--- src/rtl/decode_pack.sv ---
// decode_pack: packs 16 beats of 4 B-bit lanes (B=4/3/2) LSB-first into 64-bit words.
// Optional lane-overflow flag built only when DECODE_PACK_LANE_CHECK_EN is defined.
module decode_pack (
    input  logic        clk,
    input  logic        rst_n,
    input  logic [1:0]  level,
    input  logic        start,
    input  logic        in_valid,
    output logic        in_ready,
    input  logic [63:0] in_data,
    output logic        out_valid,
    input  logic        out_ready,
    output logic [63:0] out_data,
    output logic        busy,
    output logic        done,
    output logic        err
);
    typedef enum logic [1:0] {IDLE, RUN, LAST} state_t;
    state_t state, next;
    logic [1:0]  lvl;
    logic [79:0] acc;
    logic [6:0]  cnt;
    logic [4:0]  bc;
    logic [2:0]  wc;
    logic [2:0]  bw;
    logic [4:0]  cw;
    logic [15:0] mask, chunk;
    logic        go, accept, emit, hs;
    always_comb begin
        bw = (lvl == 2'd1) ? 3'd4 : (lvl == 2'd2) ? 3'd3 : 3'd2;
        cw = {bw, 2'b00};
        mask = ~(16'hFFFF << bw);
        chunk = '0;
        for (int i = 0; i < 4; i++)
            chunk = chunk | ((in_data[16*i +: 16] & mask) << (int'(bw) * i));
        go = (state == IDLE) && start && (level != 2'd0);
        // cnt never exceeds 79, so bit 6 alone means cnt>=64
        in_ready = (state == RUN) && !cnt[6] && !bc[4];
        accept = in_valid && in_ready;
        hs = out_valid && out_ready;
        emit = (state == RUN) && cnt[6] && (!out_valid || out_ready);
        busy = state != IDLE;
        next = state;
        case (state)
            IDLE:    next = go ? RUN : IDLE;
            RUN:     next = (emit && (wc + 3'd1 == bw)) ? LAST : RUN;
            LAST:    next = hs ? IDLE : LAST;
            default: next = IDLE;
        endcase
    end
    always_ff @(posedge clk or negedge rst_n)
        if (!rst_n) state <= IDLE;
        else        state <= next;
    always_ff @(posedge clk or negedge rst_n) begin
        if (!rst_n) begin
            lvl       <= '0;
            acc       <= '0;
            cnt       <= '0;
            bc        <= '0;
            wc        <= '0;
            out_valid <= 1'b0;
            out_data  <= '0;
            done      <= 1'b0;
        end else begin
            done <= (state == LAST) && hs;
            if (go) begin
                lvl <= level;
                acc <= '0;
                cnt <= '0;
                bc  <= '0;
                wc  <= '0;
            end else if (accept) begin
                acc <= acc | (80'(chunk) << cnt);
                cnt <= cnt + 7'(cw);
                bc  <= bc + 5'd1;
            end else if (emit) begin
                acc <= {64'd0, acc[79:64]};
                cnt <= cnt - 7'd64;
                wc  <= wc + 3'd1;
            end
            if (emit) begin
                out_data  <= acc[63:0];
                out_valid <= 1'b1;
            end else if (hs) begin
                out_valid <= 1'b0;
            end
        end
    end
`ifdef DECODE_PACK_LANE_CHECK_EN
    logic over;
    always_comb begin
        over = 1'b0;
        for (int i = 0; i < 4; i++)
            over = over | (|(in_data[16*i +: 16] & ~mask));
    end
    always_ff @(posedge clk or negedge rst_n)
        if (!rst_n)              err <= 1'b0;
        else if (go)             err <= 1'b0;
        else if (accept && over) err <= 1'b1;
`else
    assign err = 1'b0;
`endif
endmodule

--- config.mk ---
export PLATFORM = asap7
export DESIGN_NAME = decode_pack
export DESIGN_NICKNAME = d
export VERILOG_FILES = /design/src/rtl/decode_pack.sv
export SDC_FILE = /design/constraint.sdc
export NUM_CORES = 1
export LEC_CHECK = 0
export BUFFER_PORTS_ARGS = -buffer_cell BUFx2_ASAP7_75t_R
export CELL_PAD_IN_SITES_DETAIL_PLACEMENT = 1
export CELL_PAD_IN_SITES_GLOBAL_PLACEMENT = 2
export CORE_MARGIN = 2
export CORE_UTILIZATION = 25
export CORNER = WC
export CTS_CLUSTER_SIZE = 30
export DETAILED_ROUTE_END_ITERATION = 8
export GPL_TIMING_DRIVEN = 0
export PLACE_DENSITY_LB_ADDON = 0.12
export SYNTH_ARGS = -nofsm -noshare
export SYNTH_HDL_FRONTEND = slang
export SYNTH_SLANG_ARGS = --single-unit
--- constraint.sdc ---
# times in ps, capacitances in fF
create_clock -name clk -period 610 [get_ports clk]
set_input_delay 122 -clock clk [delete_from_list [all_inputs] [get_ports clk]]
set_output_delay 122 -clock clk [all_outputs]
set_load 5 [all_outputs]
==> results.cfg, run 1 <==
[outcome]
outcome = completed

[critical_path]
cp_num_buf_inv = 2
r2r_end = acc[12]
worst_setup_path_start_kind = register
crit_path_max_incr_delay_ps = 125
worstPathCellList = BUFx6f -> AND3x1 -> AO32x1 -> AO221x1 -> AO21x1 -> OA211x2 -> BUFx6f
cp-end-kind = register
timing.rr.start = lvl[0]
crit_family = compound AO/OA/AOI/OAI gates
path_common_cell = BUFx6f
cp_slowest_cell = DFFASRHQNx1
critPathKind = reg2reg
worstRegToRegCells = 7
worstPathMaxFanout = 10
crit_arrival_ps = 672
cp.required_ps = 695
rrSetupSlack_ps = 23

[min_path]
hp-class = in2async

[route]
dr.pass1.iters = 4
wl_per_cell_um = 3.00
drtIter0Drc = 248
drcViolationCount = 0
vias = 9663
drt-total-wl_mm = 4.18
ant_nets = 0
wl_m2_mm = 1.86
avgViaCountPerCell = 6.93
top_layer_used = M5
wl_m4_um = 233
wl_m3_mm = 1.97

[placed_design]
gp_congestion = 0.565
pre_cts_ws_ps = 19.4
dp_cells = 1360
port_buffers = 90
place.detailed.hpwl_mm = 3.08

[clock_tree]
htree_levels = 4
clockBufferDepth = 2
clock_latency_ps = 121
cts_tree = done
cts_buffers = 17
ctsHoldBuffers = 0
clkTransAtPathRegs_ps = 20
clkSinkCount = 163
clock_tree.root_cell = BUFx8

[yosys]
yosys_warnings = 1
synth_top_area_cell = DFFASRHQNx1
async_reset_ff_frac = 1.00
synthTopCellsByArea = DFFASRHQNx1 47%, NAND2x1 7.5%, OA21x2 7.2%
synth_seq_cells = 163
synth.avg_cell_area_sq_um = 0.139
synthDistinctLibCells = 39
ys_seq_area_frac = 0.473
synth_cells = 938
netlist_area_sq_um = 131
synth-main-ff-cell = DFFASRHQNx1
synth_top_area_frac = 0.473

[global_routing]
grt_overflow = 0
grt_max_degree = 66
grt_pass1_vias = 8856
grt_pass1_wl_mm = 6.00
track_usage = 0.0702

[timing]
rsz0062_at_grt = false
slew_headroom = 0.518
hold_slack_ps = 9.99
setup_slack_ps = 22.8
hold_violations = 0
worst_pin_slew_ps = 154
drv_slew = 0
final.setup_skew_ps = 9.03
fmax_ghz = 1.70
setup_viol = 0
fin_setup_tns_ps = 0
fin_crit_sh = 0.963
layout_min_cycle_time_ps = 587

[final_layout]
drive_gt1_frac = 0.340
area_growth_pct = 20.5
final_cells = 1395
utilization = 0.305
antennaDiodeCount = 0
num-nets-final = 1285

[die]
die_y_um = 26.9
rows = 84
fp.dieW_um = 26.9
ios = 140
die-area_sq_um = 722
coreArea_sq_um = 517
start_util = 0.253

[pwr]
pwr_density_cell_nw_per_um2 = 10300
p_leak_nw = 1510
vdd_ir_drop_max_v = 0.00232

[job]
cap_violations = 0
area by class of cell:
| class | instances | area, sq um |
|---|---|---|
| Sequential cell | 163 | 61.8 |
| Tie cell | 164 | 7.17 |
| Buffer | 87 | 6.88 |
| Multi-Input combinational cell | 546 | 55.9 |
| Clock inverter | 10 | 1.11 |
| Clock buffer | 22 | 5.90 |
| Tap cell | 168 | 4.90 |
| Inverter | 140 | 6.14 |
| Fill cell | 2851 | 359 |
| Timing Repair Buffer | 95 | 7.83 |
cell usage after synthesis, types with 6 or more instances:
cell,count
AND4x1,6
AO21x1,56
OR3x1,12
OA21x2,92
AO221x1,22
BUFx3,14
AND2x2,56
OAI22x1,12
DFFASRHQNx1,163
AO32x1,28
AND3x1,40
INVx1,139
OA211x2,30
NOR2x1,12
NAND2x1,112
OAI21x1,12
OR2x2,13
BUFx2,68
AOI21x1,10
sequential cells by signal (all words and copies together), names as in the netlist:
name	cells
acc	80
out_data	64
bc	5
cnt	5
wc	3
lvl	2
state	2
done	1
out_valid	1
through the flow:
step	power (mW)	instance area, sq um
2_1_floorplan	1.14	138
3_3_place_gp	1.35	149
3_5_place_dp	1.35	150
4_1_cts	1.64	157
5_1_grt	1.70	158
6_report	1.63	158
per-layer routing:
layer / global-route usage / up-vias
M1: - / 3506
M2: 0.164 / 5705
M3: 0.135 / 372
M4: 0.0248 / 80
M5: 0.0185 / 0
M6: 0 / 0
M7: 0 / -
cells by family (layout without fill, tap and decap cells):
logic type	count (synthesis)	count (layout)	synth area share
buffers and inverters	227	354	0.0996
AND/OR/NAND/NOR	263	263	0.181
flip-flops	163	163	0.473
XOR/XNOR	5	5	0.00624
AO/OA/AOI/OAI	278	278	0.240
other	2	164	0.000669
cell usage in the layout, fill, tap and decap left out, types with 3 or more instances in the layout:
master       instances
AND3x1              40
AO211x2              3
INVx4                4
BUFx6f               5
BUFx16f             16
AO32x1              28
INVx3                3
AND2x2              56
AO221x1             22
OAI22x1             12
OR4x1                3
AND4x1               6
AOI221x1             4
AO21x1              56
NOR2x1              12
AOI21x1             10
XNOR2x2              3
OR3x1               12
OAI21x1             12
BUFx2              162
INVx1              139
DFFASRHQNx1        163
NAND2x2              3
AO22x1               5
NAND2x1            112
OA21x2              92
OA211x2             30
OR2x2               13
TIEHIx1            163
BUFx8                3
BUFx3               14
repair_timing:
action	in CTS	in global routing
gates resized for setup	0	0
setup endpoints to repair	0	1
setup buffers	0	3
power breakdown:
part,internal [mW],switching [mW],leakage [nW]
Sequential,0.387,0.0644,371
Clock,0.167,0.112,141
Combinational,0.384,0.510,999
how the worst max path moves through the flow:
stage	start	to	slack [ps]	cells after the start
2_1_floorplan	lvl[0]	acc[15]	130	9
3_3_place_gp	rst_n	lvl[0]	-79	1
3_5_place_dp	lvl[0]	acc[15]	19	9
4_1_cts	lvl[0]	acc[15]	8	9
5_1_grt	state[0]	acc[33]	5	7
6_report	lvl[0]	acc[12]	23	7
Power figures use the tool's default switching activity.
==> run 2: changes to the inputs <==
CORE_MARGIN = 1.2   (was 2)
RECOVER_POWER = 25   (was not set)
==> results.cfg, run 2 (synthesis results as in run 1) <==
[outcome]
outcome = finished, violations left
violations = max-slew violations

[final_layout]
regMostFlops = acc
layout_common_cells = 163 x BUFx2, 163 x DFFASRHQNx1, 163 x TIEHIx1
largest_reg_flops = 80
utilization = 0.303
antennaDiodeCount = 0
area_growth_pct = 19.8
num-nets-final = 1284
top_regs = acc x80, out_data x64
drive_gt1_frac = 0.338

[timing]
setup_viol = 0
slew_headroom = -0.460
worst_pin_slew_ps = 467
fin_crit_sh = 0.965
drv_slew = 71
rsz0062_at_grt = false
hold_slack_ps = 39.6
hold_violations = 0
final.setup_skew_ps = 16.2
layout_min_cycle_time_ps = 589
fmax_ghz = 1.70

[pwr]
pwr_density_cell_nw_per_um2 = 10300
vdd_ir_drop_max_v = 0.00184
p_clk_frac = 0.171
power.internal_uw = 937
seqPwrFrac = 0.279
combPwrFrac = 0.550
switching_share = 0.420
switching_power_uw = 680
p_leak_nw = 1500

[route]
ant_nets = 0
dr.pass1.iters = 4
vias = 9783
avgViaCountPerCell = 7.03
drt-total-wl_mm = 4.12
drcViolationCount = 0
wl_per_cell_um = 2.96
drtIter0Drc = 251

[die]
rows = 84
coreArea_sq_um = 517
ios = 140
start_util = 0.253
die-area_sq_um = 639
fp.dieW_um = 25.3
die_y_um = 25.3

[global_routing]
grt_overflow = 0
grt_pass1_wl_mm = 5.91
grt_max_degree = 62
track_usage = 0.0787
grt_pass1_vias = 8937

[critical_path]
cp.required_ps = 692
crit_arrival_ps = 671
critPathKind = reg2reg
cp-end-kind = register
worstPathMaxFanout = 10
worst_setup_path_start_kind = register
worstRegToRegCells = 7

[placed_design]
gp_congestion = 0.559
place.detailed.hpwl_mm = 3.02
port_buffers = 90

[clock_tree]
clock_tree.root_cell = BUFx8
clock_latency_ps = 124
clockBufferDepth = 2
clkSinkCount = 163
cts_buffers = 17
cts_tree = done
clkTransAtPathRegs_ps = 20
htree_levels = 4

[min_path]
hp-class = in2reg
holdPathStages = 2

[job]
cap_violations = 0
-- run 2: metal layers --
metal / global-route usage / vias to the layer above / share of wire / wire, um
M3: 0.153 / 406 / 0.47 / 1940
M6: 0 / 0 / 0 / 0
M4: 0.0284 / 84 / 0.059 / 243
M1: - / 3502 / - / -
M5: 0.0160 / 0 / 0.022 / 91
M7: 0 / - / 0 / 0
M2: 0.188 / 5791 / 0.45 / 1840
-- run 2: final timing paths --
check / start / to / slack, ps
setup / recovery: lvl[0] / acc[12] / 21
hold reg to reg: acc[31] / acc[31] / 86
hold / removal: out_ready / done / 40
min in group asynchronous: rst_n / out_data[29] / 61
max in group asynchronous: rst_n / acc[43] / 89
setup reg to reg: lvl[0] / acc[12] / 21
-- run 2: per-stage QoR --
| step | setup WS, ps | cells | area [sq um] | TNS [ps] | power (mW) |
|---|---|---|---|---|---|
| after floorplan | 130 | 1100 | 138 | 0 | 1.14 |
| after global placement | -75.7 | 1358 | 149 | -10640 | 1.35 |
| after detailed placement | 21.5 | 1360 | 150 | 0 | 1.35 |
| after CTS | 9.84 | 1390 | 157 | 0 | 1.63 |
| after global routing | 2.43 | 1392 | 157 | 0 | 1.69 |
| final | 21.1 | 1392 | 157 | 0 | 1.62 |
-- run 2: final cells by class --
class,instances,area (sq um)
plain buffers,87,6.88
repair buffers,94,7.29
clock buffers,23,6.05
flip-flops and latches,163,61.8
fillers,2856,360
inverters,140,6.14
tie cells,164,7.17
clock inverters,7,0.627
multi-input cells,546,55.9
well taps,168,4.90
-- run 2: repair_timing --
| item | 4_1_cts | 5_1_grt |
|---|---|---|
| hold endpoints to repair | 0 | 0 |
| setup buffers | 0 | 2 |
| hold buffers | 0 | 0 |
| gates resized for setup | 0 | 0 |
| setup endpoints to repair | 0 | 1 |
-- run 2: power groups by stage --
| stage | clock network, mW | registers [mW] | logic [mW] |
|---|---|---|---|
| floorplan | 0 | 0.444 | 0.691 |
| global placement | 0 | 0.459 | 0.889 |
| detailed placement | 0 | 0.458 | 0.891 |
| CTS | 0.283 | 0.453 | 0.895 |
| global route | 0.292 | 0.460 | 0.937 |
| finish | 0.277 | 0.452 | 0.891 |
-- run 2: critical path, cell delays in order (launching register included) --
cell and delay, ps:
DFFASRHQNx1 124, BUFx6f 51, AND3x1 70, AO32x1 99, AO221x1 100, AO21x1 40
OA211x2 40, BUFx6f 24
